`src/rtl/wb_fmc516_ctrl.sv`:
```
// wb_fmc516_ctrl
// Simplified FMC516 4-channel ADC interface with a classic Wishbone slave
// register bank.
// - Registers the ADC sample streams, with an optional ramp test pattern.
// - Captures the latest valid samples and counts valid samples.
// - Exposes board status and control pins.
//
// Ports:
//   clk_sys_i, sys_rst_i        : system clock, synchronous active-high reset
//   wb_*                        : classic Wishbone slave (word addressed)
//   adc_data_ch0..3_i, _valid_i : incoming samples (already on clk_sys_i)
//   lmk/mmcm lock, pwr_good,
//   prsnt_m2c_l, m2c_trig       : board status inputs
//   adc_data_ch0..3_o, _valid_o : registered samples (1-cycle latency)
//   fmc_leds_o, fmc_clk_sel_o,
//   fmc_reset_adcs_n_o          : control outputs from CTL
//   trig_hw_o                   : registered trigger
//   fmc_mmcm_lock_o,
//   fmc_lmk_lock_o              : combinational passthroughs
//
// Register map (word address):
//   0 STA (RO)   1 CTL (RW)   2 DATA01 (RO)   3 DATA23 (RO)
//   4 VALID_CNT (RO)   5 SCRATCH (RW)   others read 0
module wb_fmc516_ctrl #(
  parameter int unsigned g_adc_data_width = 16,
  parameter int unsigned g_adr_width      = 4
) (
  input  logic                        clk_sys_i,
  input  logic                        sys_rst_i,
  input  logic [g_adr_width-1:0]      wb_adr_i,
  input  logic [31:0]                 wb_dat_i,
  output logic [31:0]                 wb_dat_o,
  input  logic [3:0]                  wb_sel_i,
  input  logic                        wb_we_i,
  input  logic                        wb_cyc_i,
  input  logic                        wb_stb_i,
  output logic                        wb_ack_o,
  output logic                        wb_err_o,
  output logic                        wb_rty_o,
  output logic                        wb_stall_o,
  input  logic [g_adc_data_width-1:0] adc_data_ch0_i,
  input  logic [g_adc_data_width-1:0] adc_data_ch1_i,
  input  logic [g_adc_data_width-1:0] adc_data_ch2_i,
  input  logic [g_adc_data_width-1:0] adc_data_ch3_i,
  input  logic                        adc_data_valid_i,
  input  logic                        lmk_lock_i,
  input  logic                        mmcm_lock_i,
  input  logic                        fmc_pwr_good_i,
  input  logic                        fmc_prsnt_m2c_l_i,
  input  logic                        m2c_trig_i,
  output logic [g_adc_data_width-1:0] adc_data_ch0_o,
  output logic [g_adc_data_width-1:0] adc_data_ch1_o,
  output logic [g_adc_data_width-1:0] adc_data_ch2_o,
  output logic [g_adc_data_width-1:0] adc_data_ch3_o,
  output logic                        adc_data_valid_o,
  output logic [2:0]                  fmc_leds_o,
  output logic                        fmc_clk_sel_o,
  output logic                        fmc_reset_adcs_n_o,
  output logic                        trig_hw_o,
  output logic                        fmc_mmcm_lock_o,
  output logic                        fmc_lmk_lock_o
);

  localparam logic [g_adr_width-1:0] c_adr_sta     = g_adr_width'(0);
  localparam logic [g_adr_width-1:0] c_adr_ctl     = g_adr_width'(1);
  localparam logic [g_adr_width-1:0] c_adr_data01  = g_adr_width'(2);
  localparam logic [g_adr_width-1:0] c_adr_data23  = g_adr_width'(3);
  localparam logic [g_adr_width-1:0] c_adr_cnt     = g_adr_width'(4);
  localparam logic [g_adr_width-1:0] c_adr_scratch = g_adr_width'(5);

  logic                        r_ack;
  logic [31:0]                 r_dat_o;
  logic                        r_clk_sel;
  logic                        r_rst_adcs;
  logic [2:0]                  r_leds;
  logic                        r_test_mode;
  logic [31:0]                 r_scratch;
  logic [31:0]                 r_valid_cnt;
  logic [g_adc_data_width-1:0] r_ramp;
  logic [g_adc_data_width-1:0] r_ch_out [4];
  logic [15:0]                 r_data   [4];
  logic                        r_valid_out;
  logic                        r_trig;

  logic                        w_acc;
  logic                        w_wr;
  logic                        w_ctl_wr;
  logic                        w_cnt_clr;
  logic [31:0]                 w_rd_data;
  logic [g_adc_data_width-1:0] w_ch_in   [4];
  logic [g_adc_data_width-1:0] w_ch_next [4];
  logic [15:0]                 w_ch_ext  [4];

  // New access only when no ack is outstanding: gives 2-cycle accesses
  // and a single-cycle ack pulse.
  assign w_acc     = wb_cyc_i & wb_stb_i & ~r_ack;
  assign w_wr      = w_acc & wb_we_i;
  assign w_ctl_wr  = w_wr & (wb_adr_i == c_adr_ctl) & wb_sel_i[0];
  assign w_cnt_clr = w_ctl_wr & wb_dat_i[7];

  assign w_ch_in[0] = adc_data_ch0_i;
  assign w_ch_in[1] = adc_data_ch1_i;
  assign w_ch_in[2] = adc_data_ch2_i;
  assign w_ch_in[3] = adc_data_ch3_i;

  // Sample selected for the output stage; the DATA capture uses the same
  // value, zero-extended to 16 bits.
  always_comb begin
    for (int unsigned i = 0; i < 4; i++) begin
      w_ch_next[i] = r_test_mode ? (r_ramp + g_adc_data_width'(i)) : w_ch_in[i];
      w_ch_ext[i]  = '0;
      w_ch_ext[i][g_adc_data_width-1:0] = w_ch_next[i];
    end
  end

  always_comb begin
    w_rd_data = '0;
    case (wb_adr_i)
      c_adr_sta:     w_rd_data = {28'd0, ~fmc_prsnt_m2c_l_i, fmc_pwr_good_i,
                                  lmk_lock_i, mmcm_lock_i};
      c_adr_ctl:     w_rd_data = {26'd0, r_test_mode, r_leds, r_rst_adcs, r_clk_sel};
      c_adr_data01:  w_rd_data = {r_data[1], r_data[0]};
      c_adr_data23:  w_rd_data = {r_data[3], r_data[2]};
      c_adr_cnt:     w_rd_data = r_valid_cnt;
      c_adr_scratch: w_rd_data = r_scratch;
      default:       w_rd_data = '0;
    endcase
  end

  always_ff @(posedge clk_sys_i) begin
    if (sys_rst_i) begin
      r_ack       <= 1'b0;
      r_dat_o     <= '0;
      r_clk_sel   <= 1'b0;
      r_rst_adcs  <= 1'b0;
      r_leds      <= '0;
      r_test_mode <= 1'b0;
      r_scratch   <= '0;
      r_valid_cnt <= '0;
      r_ramp      <= '0;
      r_valid_out <= 1'b0;
      r_trig      <= 1'b0;
      for (int unsigned i = 0; i < 4; i++) begin
        r_ch_out[i] <= '0;
        r_data[i]   <= '0;
      end
    end else begin
      r_ack <= w_acc;
      if (w_acc && !wb_we_i) begin
        r_dat_o <= w_rd_data;
      end

      if (w_ctl_wr) begin
        r_clk_sel   <= wb_dat_i[0];
        r_rst_adcs  <= wb_dat_i[1];
        r_leds      <= wb_dat_i[4:2];
        r_test_mode <= wb_dat_i[5];
      end

      if (w_wr && (wb_adr_i == c_adr_scratch)) begin
        for (int unsigned k = 0; k < 4; k++) begin
          if (wb_sel_i[k]) begin
            r_scratch[8*k +: 8] <= wb_dat_i[8*k +: 8];
          end
        end
      end

      // Clear has priority over a coincident valid sample.
      if (w_cnt_clr) begin
        r_valid_cnt <= '0;
      end else if (adc_data_valid_i) begin
        r_valid_cnt <= r_valid_cnt + 32'd1;
      end

      if (adc_data_valid_i) begin
        r_ramp <= r_ramp + 1'b1;
        for (int unsigned i = 0; i < 4; i++) begin
          r_data[i] <= w_ch_ext[i];
        end
      end

      for (int unsigned i = 0; i < 4; i++) begin
        r_ch_out[i] <= w_ch_next[i];
      end
      r_valid_out <= adc_data_valid_i;
      r_trig      <= m2c_trig_i;
    end
  end

  assign wb_ack_o           = r_ack;
  assign wb_dat_o           = r_dat_o;
  assign wb_err_o           = 1'b0;
  assign wb_rty_o           = 1'b0;
  assign wb_stall_o         = 1'b0;
  assign adc_data_ch0_o     = r_ch_out[0];
  assign adc_data_ch1_o     = r_ch_out[1];
  assign adc_data_ch2_o     = r_ch_out[2];
  assign adc_data_ch3_o     = r_ch_out[3];
  assign adc_data_valid_o   = r_valid_out;
  assign fmc_leds_o         = r_leds;
  assign fmc_clk_sel_o      = r_clk_sel;
  assign fmc_reset_adcs_n_o = ~r_rst_adcs;
  assign trig_hw_o          = r_trig;
  assign fmc_mmcm_lock_o    = mmcm_lock_i;
  assign fmc_lmk_lock_o     = lmk_lock_i;

endmodule

```
`config.mk`:
```
export PLATFORM = ihp-sg13g2
export DESIGN_NAME = wb_fmc516_ctrl
export DESIGN_NICKNAME = d
export VERILOG_FILES = /design/src/rtl/wb_fmc516_ctrl.sv
export SDC_FILE = /design/constraint.sdc
export NUM_CORES = 1
export LEC_CHECK = 0
export BUFFER_PORTS_ARGS = -buffer_cell sg13g2_buf_4
export CORE_MARGIN = 22
export CORE_UTILIZATION = 47
export CTS_CLUSTER_DIAMETER = 30
export DETAILED_ROUTE_END_ITERATION = 7
export GPL_ROUTABILITY_DRIVEN = 1
export PLACE_DENSITY_LB_ADDON = 0.15
export SLEW_MARGIN = 20
export SYNTH_ARGS = -nofsm -noshare
export SYNTH_HDL_FRONTEND = slang
export SYNTH_SLANG_ARGS = --single-unit
export TNS_END_PERCENT = 1
```
`constraint.sdc`:
```
create_clock -name clk_sys_i -period 1.3 [get_ports clk_sys_i]
set_input_delay 0.13 -clock clk_sys_i [delete_from_list [all_inputs] [get_ports clk_sys_i]]
set_output_delay 0.13 -clock clk_sys_i [all_outputs]
set_load 0.1 [all_outputs]
```
==> summary.md, run 1 <==
The total of warnings raised by yosys came out at 1. The critical path goes through nor2_1 > buf_2 > nor4_2 > buf_2 > nand2_1 > xor2_1 > a221oi_1. Setup repair after global routing could not meet its margin everywhere. The most numerous cell in the Yosys netlist is sg13g2_dfrbpq_1. OpenSTA, run right after detailed placement, puts the worst setup slack at -0.01606 ns. Final count of pins violating max slew: 0. The worst setup path is of the register to register kind. By area the synthesized netlist is led by sg13g2_dfrbpq_1, sg13g2_nand2_1, sg13g2_a21oi_1. The internal power of the cells totals 23.08 mW. The tools report the sum of routed wire length over all layers as 60130 um. For this run, design rule violations remaining after detail routing come to 0. The floorplan step defined a core boundary enclosing 0.04883 sq mm. The clock network accounts for 55.0% of the total power.

The floorplan step defined a die boundary enclosing 0.07132 sq mm. For the final net count, the log shows 2212. The initial antenna violation count is 0, and the final setup violation count is 4. The required time reported for the critical path endpoint came out at 1.56 ns. The time the final worst path needs with I/O delays and setup is 1.332 ns, and the tap cell instance count is 0. TritonCTS built the clock tree. The min-delay analysis places its worst path in the category primary input to register. The tools report the maximum clock insertion buffer count as 3.

Total number of clock tree sinks: 249. The layout has 2116 filler cells. Buffers inserted during clock tree synthesis total 91. The commonest register cell after synthesis was sg13g2_dfrbpq_1. Power spread over the standard cell area amounts to 800.0 mW/mm^2. The logs give 38.2% for the part of the total power dissipated in sequential elements and 750.9 MHz for the fmax. The number of primary I/O pins was 224; the portion of total power attributed to combinational logic was 6.8%. The wire length of the first global-routing pass came out at 89410 um.

The highest-delay cell along the critical path is sg13g2_dfrbpq_1. The share of Yosys cell area claimed by the top area cell type is 52.17%, and the height of the chip is 267.1 um. The actual transition at the worst max-transition pin came out at 0.2532 ns. The area growth from synthesis to layout is 51.09%.

The largest single stage delay on the critical path is 0.24 ns. The worst setup path is captured at a register. Row generation in the floorplan step produced 58 rows. Root buffer cell: sg13g2_buf_8. Entering global routing, the biggest net connects 17 pins. The logs give 1 for the max-fanout violation count and 47.89% for the starting utilization of the core area. The worst hold margin is 0.03140 ns, and the H-tree level count is 4. The tool flagged a number of max-cap violations equal to 0.

The via density per instance was 5.588. The run finished, with violations left. The critical path contains buffers and inverters numbering 2 combined. The sum of net half-perimeters after detailed placement was 46000 um; the average detailed-routed wire length per instance was 27.90 um.

The clock-pin transition on the worst setup and hold timing paths is 0.02 ns. The analysis attributes to net switching a power of 5.181 mW. For the clock skew, the log shows 0.02638 ns. The tools report the kind of start point of the critical path as a register.

The count of final hold-check violations is 0. Each instance of the synthesized netlist takes up on average 17.02 sq um. Routability-driven placement finished with a final weighted congestion of 0.5399. The overall global routing resource usage came out at 10.81%.

The commonest cells after synthesis are sg13g2_dfrbpq_1, sg13g2_nand2_1, sg13g2_nor2_1. For this run, the detailed router's first-pass iteration total came to 5. Buffers placed on the I/O ports in this run total 220. Broken down by cell family, the worst path's largest delay share belongs to simple AND/OR/NAND/NOR gates. For the post-layout worst setup margin, the log shows -0.03172 ns. Of all cell types, the one taking the most synthesized area is sg13g2_dfrbpq_1. The run gives 1171 nW as the leakage power figure.

In this run switching power makes up 18.33% of total power. The antenna diode count came out at 0. For the aggregate global routing overflow, the log shows 0. The worst pin sits at a relative slew slack of 89.90%.

Number of instances in the synthesized netlist: 1374. The via count of the routed design came out at 12040. The most numerous cell on the critical path was sg13g2_buf_2. The floorplan die width is 267.1 um, and the antenna violation net count after detailed routing is 0. The logs give 10.45 mV for the maximum VDD drop and 1.59 ns for the critical path data arrival time. The number of distinct library cells after synthesis is 38. The cell area that synthesis handed to floorplanning was 0.02338 sq mm. After synthesis, flip-flops and latches occupy 52.17% of the total area. The final reports fail on max-fanout violations, negative setup slack. The synthesis-stage register bit count is 249, and the final worst-path cycle share is 102.4%. The first routing iteration left 668 violations. Cells fill 72.35% of the core in the end. The share of layout cells above drive strength 1 was 21.44%; the via count of the first global-routing pass was 12100. The later pin in the worst-skew pair is clocked with a latency of 0.41 ns.

Maximum fanout along the worst path: 7.
[kinds of logic after synthesis]
logic type | synth area share, %
compound gates | 10.53
xor+xnor | 4.904
buf+inv | 6.277
other cells | 0.06208
mux | 3.647
simple gates | 22.41
flops | 52.17
[timing repair]
item,CTS,global route
hold buffers,68,13
endpoints found under the hold margin,93,22
gates resized for setup,2,15
pin swaps,1,5
setup buffers,0,1
endpoints found under the setup margin,3,56
[sequential cells by signal, summed over array words and instances, names as in the netlist, 3 cells and up]
signal and count:
fmc_leds_o 3, r_ch_out 64, r_data 64, r_ramp 16, r_scratch 32, r_valid_cnt 32
wb_dat_o 32
[placed cells by master (no fill, tap or decap), types with 7 or more instances in the layout]
master                Yosys  layout
sg13g2_and2_1            68      66
sg13g2_buf_1             75     161
sg13g2_nor3_1            37      34
sg13g2_tiehi              1     249
sg13g2_a22oi_1           28      28
sg13g2_a21o_1             9       9
sg13g2_a21oi_1          119     118
sg13g2_nand2_1          156     156
sg13g2_buf_2             42      37
sg13g2_and3_1            40      40
sg13g2_nor2b_1           12      12
sg13g2_nor4_1            16      12
sg13g2_buf_4             10     228
sg13g2_and4_1             9       9
sg13g2_inv_1             24      42
sg13g2_mux2_1            47      47
sg13g2_buf_8             11      20
sg13g2_xnor2_1           45      45
sg13g2_nor2_2            29      29
sg13g2_o21ai_1           52      52
sg13g2_dlygate4sd3_1      0      81
sg13g2_or2_1              8       8
sg13g2_dfrbpq_1         249     248
sg13g2_nand4_1           19      19
sg13g2_a221oi_1          33      33
sg13g2_nand2b_1           9       9
sg13g2_nor4_2             3       7
sg13g2_nor2_1           142     142
sg13g2_buf_16             0      99
sg13g2_inv_2              1      24
sg13g2_xor2_1            34      34
sg13g2_nand3_1           27      27
[final cells by class]
cell class / instances / area [sq um] / area share [%]
tie cells: 252 / 1829 / 5.177
flip-flops and latches: 249 / 12200 / 34.53
clock buffers: 108 / 4703 / 13.31
clock inverters: 43 / 286.7 / 0.8114
multi-input cells: 960 / 9778 / 27.68
repair buffers: 518 / 6396 / 18.10
inverters: 25 / 137.9 / 0.3903
[worst reg2reg max path, stage by stage, from the launching register on]
cell	delay (ns)
sg13g2_dfrbpq_1	0.24
sg13g2_nor2_1	0.12
sg13g2_buf_2	0.14
sg13g2_nor4_2	0.19
sg13g2_buf_2	0.14
sg13g2_nand2_1	0.08
sg13g2_xor2_1	0.13
sg13g2_a221oi_1	0.16
[power groups by stage]
| stage | Combinational (mW) | Sequential, mW | Clock [mW] |
|---|---|---|---|
| after floorplan | 0.595 | 11.3 | 0 |
| after global placement | 1.74 | 10.8 | 0 |
| after detailed placement | 1.75 | 10.9 | 0 |
| after CTS | 1.89 | 10.8 | 15.6 |
| after global routing | 2.06 | 10.8 | 16.0 |
| final | 1.93 | 10.8 | 15.5 |
[metrics by stage]
step                power [mW]   TNS, ns  cells  instance area [sq um]
floorplan                11.92         0   1624                  25200
global placement         12.58         0   1922                  28920
CTS                      28.26         0   2141                  35020
finish                   28.26  -0.05179   2155                  35330
global route             28.87   -0.5682   2155                  35330
detailed placement       12.60  -0.01706   1922                  28920
[metal layers]
metal,global-route usage (%),vias up,wire length [um]
Metal1,-,6116,-
Metal4,0.02407,0,2163
Metal3,16.50,352,25550
Metal2,27.96,5575,32420
Metal5,0,-,0
[worst paths after layout]
check | startpoint | to | slack, ns | cells after the start
worst max-delay path | r_ramp[1]$_SDFFE_PP0P_ | r_data[3][12]$_SDFFCE_PN0P_ | -0.03 | 7
worst min-delay path | adc_data_ch2_i[5] | r_ch_out[0][37]$_SDFF_PP0_ | 0.03 | 3
worst max register to register | r_ramp[1]$_SDFFE_PP0P_ | r_data[3][12]$_SDFFCE_PN0P_ | -0.03 | 7
worst min register to register | r_data[1][1]$_SDFFCE_PN0P_ | r_data[1][1]$_SDFFCE_PN0P_ | 0.30 | 2
Power figures use the tool's default switching activity.
==> inputs of run 2 (changes only) <==
- CELL_PAD_IN_SITES_DETAIL_PLACEMENT: unset -> 2
- CELL_PAD_IN_SITES_GLOBAL_PLACEMENT: unset -> 2
- CORE_UTILIZATION: 47 -> 38
==> run 2 against run 1 <==
The flow still finishes with violations (max-fanout violations, negative setup slack). Setup slack lost 0.11 ns. Cell count rose by 3.7%. Via count up 23%. Die area increased by 20%. Combinational power up 15%. Critical path type unchanged.
==> summary.md, run 2 (synthesized netlist as in run 1, its figures left out) <==
The critical path data arrival time was 1.67 ns; the average detailed-routed wire length per instance was 46.80 um. The worst setup path is launched from a register. The run gives 693.6 MHz as the fmax. For this design the top-level I/O count stands at 224.

The floorplan step set the die width to 292.1 um. The post-layout worst setup margin came out at -0.1418 ns. The starting utilization of the core area came out at 38.43%. Global routing finished with a remaining overflow of 0. For this block, wires on Metal2 add up to 58040 um. In this run the standard cell core region covers 0.06086 sq mm. For this block, the routed nets add up to 104600 um of wire. Number of input and output port buffers inserted: 220.

Once layout is complete, the cells apart from fillers number 2235. Summed over all nets, the half-perimeter wirelength after detailed placement is 56570 um. After clock tree synthesis, the clock-pin slew on the worst setup and hold paths is 0.02 ns.

After floorplanning, the core was divided into 65 placement rows. The design draws 31.48 mW. Endpoint class of the critical path: a register. Of the cells placed in the final design, the portion with a size suffix greater than 1 is 26.68%. The Metal4 routed wirelength is 7678 um. Hold-critical path depth: 4.

Setup repair after global routing could not meet its margin everywhere. The hold path startpoint is adc_data_ch2_i[2]. The actual transition at the worst max-transition pin came out at 0.3183 ns.

For the wire length of the first global-routing pass, the log shows 132400 um. For the normalized max-slew margin, the log shows 87.31%. The final estimated routing congestion in global placement was 0.5221; the total number of clock tree sinks was 249. For the maximum clock insertion buffer count, the log shows 3.

The maximum fanout along the worst path was 3; the post-placement cell area was 0.02936 sq mm. The endpoint identified for the worst register-to-register timing path is r_data[1][13]$_SDFFCE_PN0P_. After layout, the worst path uses 110.9% of the clock period. In this run, placement finished with an instance count of 1954. The path with the worst hold slack has its endpoint at r_ch_out[0][34]$_SDFF_PP0_.

Setup violations remaining at the end of the flow were counted as 74. The smallest clock period supported by the final layout is computed as 1.442 ns. The tools report the launch point of the worst reg-to-reg path as r_ramp[10]$_SDFFE_PP0P_.

Relative to the synthesized area, the layout overhead comes to 58.55%. For this design the ratio of total power to cell area is 849.0 mW/mm^2. Leaving out fill and tap cells, the most frequent cell in the layout is sg13g2_tiehi. Across the placement rows, the number of tap cells is 0. In the final layout, the registers with the most flip-flops are r_ch_out (64), r_data (64).

For this block, the initial DRC count from the detailed router was 1387. The H-tree level count came out at 4. Setup TNS: -2.324 ns. At the placement stage, the worst setup path has a slack of -0.1479 ns.

The clock skew was 0.01779 ns; the final count of pins violating max slew was 0. Global routing used 14.11% of the available tracks. The leakage power figure came out at 1817 nW. The tools report the slack of the worst reg-to-reg path as -0.14 ns.

For this run, design rule violations remaining after detail routing come to 0. The tree is rooted in a sg13g2_buf_8. Using the TritonRoute via totals, the vias-per-cell ratio works out to 6.611. Leaving out fill and tap cells, the most frequent cells in the layout are sg13g2_tiehi, sg13g2_buf_4, sg13g2_dfrbpq_1, sg13g2_buf_1, sg13g2_nand2_1.

The clock insertion delay at the later pin of the skew report was 0.42 ns. The tools report the wire length on Metal3 as 38810 um. The worst register-to-register path has a depth of 6.

The run gives 0 as the antenna violation net count after detailed routing. Across all layers, the routed design uses 14780 vias. The type of the most critical hold path was primary input to register. Across the VDD grid, the largest voltage drop is 31.56 mV.

The number of iterations in the first detailed-routing pass is 7, and the pin count of the biggest net entering global routing is 17. The count of final hold-check violations was 0; the required time reported for the critical path endpoint was 1.53 ns. For the max-fanout violation count, the log shows 1. The checks that failed: max-fanout violations, negative setup slack.

For the via count of the first global-routing pass, the log shows 14590. Once layout is done, the placed cells without fillers occupy 0.03708 sq mm. TritonCTS built the clock tree.

The net count of the finished layout is 2279. The die covers 0.08530 sq mm. Measured along the y axis, the die boundary spans 292.1 um. The initial antenna violation count is 0.

By startpoint and endpoint, the worst setup path is classified as register to register. The flow ran to the end, but the final reports show violations. Counting the buffers created by CTS gives 103. Number of maximum-capacitance violations: 0.
==> run 2: cell count changes in the layout (fill, tap and decap cells not counted), moves of 9 or more <==
cell	delta
sg13g2_buf_1	+24
sg13g2_buf_8	+19
sg13g2_buf_2	+15
sg13g2_dlygate4sd3_1	-9
sg13g2_a21oi_1	-19
sg13g2_a21oi_2	+19
sg13g2_buf_16	+14
sg13g2_dfrbpq_2	+17
sg13g2_dfrbpq_1	-17
==> run 2: area by class of cell <==
cell class              count  area [sq um]
clock inverters            51         357.4
repair buffers            573          7098
flip-flops and latches    249         12230
diodes                      1         5.443
tie cells                 252          1829
fillers                  3377         23780
clock buffers             124          5363
multi-input cells         960         10050
inverters                  25         137.9
==> run 2: power breakdown <==
| group | internal [mW] | switching (mW) |
|---|---|---|
| clock | 13.3 | 5.13 |
| combinational | 0.767 | 1.44 |
| sequential | 10.7 | 0.136 |
| total | 24.8 | 6.70 |
==> run 2: worst max path at each step <==
stage / startpoint / endpoint / slack (ns) / cells past startpoint
2_1_floorplan: r_valid_cnt[0]$_SDFFE_PP0P_ / r_valid_cnt[23]$_SDFFE_PP0P_ / 0.09 / 9
3_3_place_gp: wb_adr_i[0] / wb_dat_o[24]$_SDFFE_PP0P_ / 0.003 / 8
3_5_place_dp: wb_adr_i[1] / wb_dat_o[23]$_SDFFE_PP0P_ / -0.15 / 10
4_1_cts: r_ramp[3]$_SDFFE_PP0P_ / r_data[3][13]$_SDFFCE_PN0P_ / -0.06 / 5
5_1_grt: r_valid_cnt[10]$_SDFFE_PP0P_ / r_valid_cnt[25]$_SDFFE_PP0P_ / -0.23 / 8
6_report: r_ramp[10]$_SDFFE_PP0P_ / r_data[1][13]$_SDFFCE_PN0P_ / -0.14 / 6
==> run 2: layer usage <==
metal,track usage (%),vias to the layer above,share of wire [%]
Metal3,18.98,825,37
Metal2,38.63,7678,55
Metal1,-,6263,-
Metal4,1.103,10,7.3
Metal5,0,-,0.060
==> run 2: stage by stage <==
| step | utilization (%) | hold slack (ns) |
|---|---|---|
| after floorplan | - | 0.2201 |
| after global placement | 48.22 | 0.2859 |
| after detailed placement | 48.24 | 0.2857 |
| after CTS | 59.55 | 0.003896 |
| after global routing | 60.92 | 0.0007926 |
| final | 60.92 | 0.02670 |
==> run 2: critical path, cell delays in order (launching register included) <==
cell and delay [ns]:
sg13g2_dfrbpq_1 0.21, sg13g2_and4_1 0.24, sg13g2_nand4_1 0.14, sg13g2_buf_2 0.12, sg13g2_or2_1 0.12, sg13g2_xor2_1 0.14
sg13g2_a221oi_1 0.27
==> run 2: timing repair <==
item                                    4_1_cts  5_1_grt
endpoints found under the setup margin       41      168
pin swaps                                     5       45
gates resized for setup                      13      100
endpoints found under the hold margin        88        6
hold buffers                                 67        5
setup buffers                                 0       33
==> inputs of run 3 (changes only) <==
- CORE_UTILIZATION: 38 -> 39
- CTS_BUF_LIST: unset -> sg13g2_buf_4 sg13g2_buf_8
==> run 3 against run 2 <==
The run still ends with max-fanout violations, negative setup slack unresolved. Register-to-register slack hardly changed. Total power is 27% lower. Global-route usage is 2.7 points lower. Count of clock-buffer cells in the layout is 6 lower.
==> summary.md, run 3 (synthesized netlist as in run 1, its figures left out) <==
The total die area was 0.08344 sq mm. Floorplan die width: 288.9 um. During placement, the flow inserted port buffers numbering 220.

In this run the vertical extent of the chip is 288.9 um. Final setup violation count: 13. For the number of core rows, the log shows 64. The starting DRC count in detailed routing came out at 633. The tools report the final routed DRC violation total as 0.

Measured against its own limit, the worst slew margin works out to 89.04%. The logs give 1.52 ns for the required time reported for the critical path endpoint and 17 for the pin count of the biggest net entering global routing. The tool flagged a number of max-cap violations equal to 0. Of all nets on the critical path, the largest fanout is 8. For this design the ratio of total power to cell area is 687.2 mW/mm^2. The via density per instance is 5.801. The min-delay analysis places its worst path in the category primary input to register.

The time the final worst path needs with I/O delays and setup works out to 1.435 ns. The critical path is of the register to register type. The final net count came out at 2216. Measured on the finished design, the core utilization comes to 56.28%. The clock buffer count from CTS was 107. Summed over all layers, the routed wires come to 76840 um.

The run finished, with violations left. The average detailed-routed wire length per instance was 35.58 um. The H-tree was split into 4 levels. After routing the design area is 0.03327 sq mm. The critical path data arrival time came out at 1.66 ns.

The final count of pins violating max slew was 0. At the end of routability-driven placement, the weighted congestion stood at 0.5314. The clock insertion delay at the later pin of the skew report was 0.35 ns. The top cell types in the final layout, fill and taps aside, are sg13g2_tiehi, sg13g2_dfrbpq_1, sg13g2_buf_4, sg13g2_buf_1, sg13g2_nand2_1.

For this run, global-route usage on Metal4 was measured as 0.01027%. The library cell used most frequently in the layout, excluding fill and tap cells, is sg13g2_tiehi. After filler insertion, the fill cell instance count of the layout stands at 3553. The worst setup path is launched from a register. The number of iterations in the first detailed-routing pass is 5, and the share of layout cells above drive strength 1 is 23.29%. Across every metal layer, demand over resource in global routing totals 11.44%. Setup repair after global routing could not meet its margin everywhere. Prior to clock tree synthesis, the placed netlist has a worst setup slack of -0.1782 ns. The tap cell instance count came out at 0. For the final database, setup skew stands at 0.01306 ns.

Post-layout worst setup margin: -0.1354 ns. During I/O placement, the number of pins put on the boundary was 224. The logs give 0 for the antenna diode count and 0 for the aggregate global routing overflow. Static timing analysis puts the maximum clock frequency at 696.7 MHz. Excluding fillers, the count of instances in the completed layout stands at 2160. After detailed placement, the design holds a cell count of 1934. The maximum VDD drop came out at 22.35 mV. The via count of the first global-routing pass was 13300. The logs give 0 for the count of final hold-check violations and 54420 um for the sum of net half-perimeters after detailed placement. Post-placement cell area: 0.02899 sq mm. Global routing consumed, on the Metal3 layer, 16.87% of the routing resources. TritonCTS built the clock tree. The initial utilization of the core area, before any placement, comes to 39.56%. At the pin with the least slew margin, the transition time is 0.2747 ns.

The first global-routing pass estimated 108500 um of wire. The worst setup path is captured at a register. The clock-pin transition on the worst setup and hold timing paths works out to 0.02 ns. Via count of the routed design: 12530.

The largest registers in the layout are r_ch_out (64), r_data (64). The tools report the slack of the worst reg-to-reg path as -0.14 ns. The total power of the final layout is 22.86 mW. The global-route track usage on Metal2 is 30.34%. The cell sitting at the root of the clock tree is a sg13g2_buf_8. Counting every sink on the clock net gives 249. The maximum clock insertion buffer count came out at 3. The tools report the max-fanout violation count as 1. The checks that failed: max-fanout violations, negative setup slack. The initial antenna violation count is 0, and the area added between synthesis and finish is 42.26%. In this run the remaining antenna-violating nets after routing total 0. The final worst-path cycle share came out at 110.4%. The leakage power figure is 1824 nW. The placeable core region came out at 0.05911 sq mm.

The most crowded layer after global routing is Metal2.
[run 3: per-layer routing]
layer / wire, um / vias up
Metal1: - / 6143
Metal2: 43790 / 6121
Metal3: 31030 / 264
Metal4: 2019 / 2
Metal5: 7 / -
[run 3: final timing paths]
kind	cells past startpoint	endpoint	startpoint
max reg2reg	7	r_valid_cnt[31]$_SDFFE_PP0P_	r_valid_cnt[1]$_SDFFE_PP0P_
min	4	r_ch_out[0][26]$_SDFF_PP0_	adc_data_ch1_i[10]
min reg2reg	2	r_scratch[2]$_SDFFE_PP0P_	r_scratch[2]$_SDFFE_PP0P_
max	7	r_valid_cnt[31]$_SDFFE_PP0P_	r_valid_cnt[1]$_SDFFE_PP0P_
[run 3: layout make-up]
type                            count  area, sq um  share of cell area [%]
Clock buffer                      118         2783                   8.367
Sequential cell                   249        12200                   36.69
Inverter                           25        137.9                  0.4145
Multi-Input combinational cell    960         9854                   29.62
Tie cell                          252         1829                   5.498
Timing Repair Buffer              506         6145                   18.47
Clock inverter                     50        312.1                  0.9381
[run 3: stage by stage]
stage	hold WS (ns)	TNS [ns]
after floorplan	0.2201	0
after global placement	0.2867	-0.2873
after detailed placement	0.2931	-1.716
after CTS	0.0002676	-0.1470
after global routing	0.01733	-3.280
final	0.04670	-0.4810
[run 3: critical path, cell delays in order, from the launching register on]
cell	delay (ns)
sg13g2_dfrbpq_1	0.23
sg13g2_and4_1	0.21
sg13g2_nand3_1	0.13
sg13g2_buf_4	0.14
sg13g2_buf_4	0.12
sg13g2_nor4_1	0.23
sg13g2_xnor2_1	0.19
sg13g2_nor2_2	0.06
[run 3: what timing repair did]
| action | in CTS | in global routing |
|---|---|---|
| resized for setup | 14 | 38 |
| endpoints found under the hold margin | 57 | 3 |
| setup buffers | 1 | 4 |
| setup endpoints to repair | 41 | 121 |
| pin swaps | 5 | 13 |
| hold buffers | 50 | 3 |
[run 3: where the power goes]
group	total (mW)	switching (mW)	internal (mW)
clock network	10.1	3.33	6.76
logic	1.97	1.27	0.705
registers	10.8	0.106	10.7
total	22.9	4.71	18.2
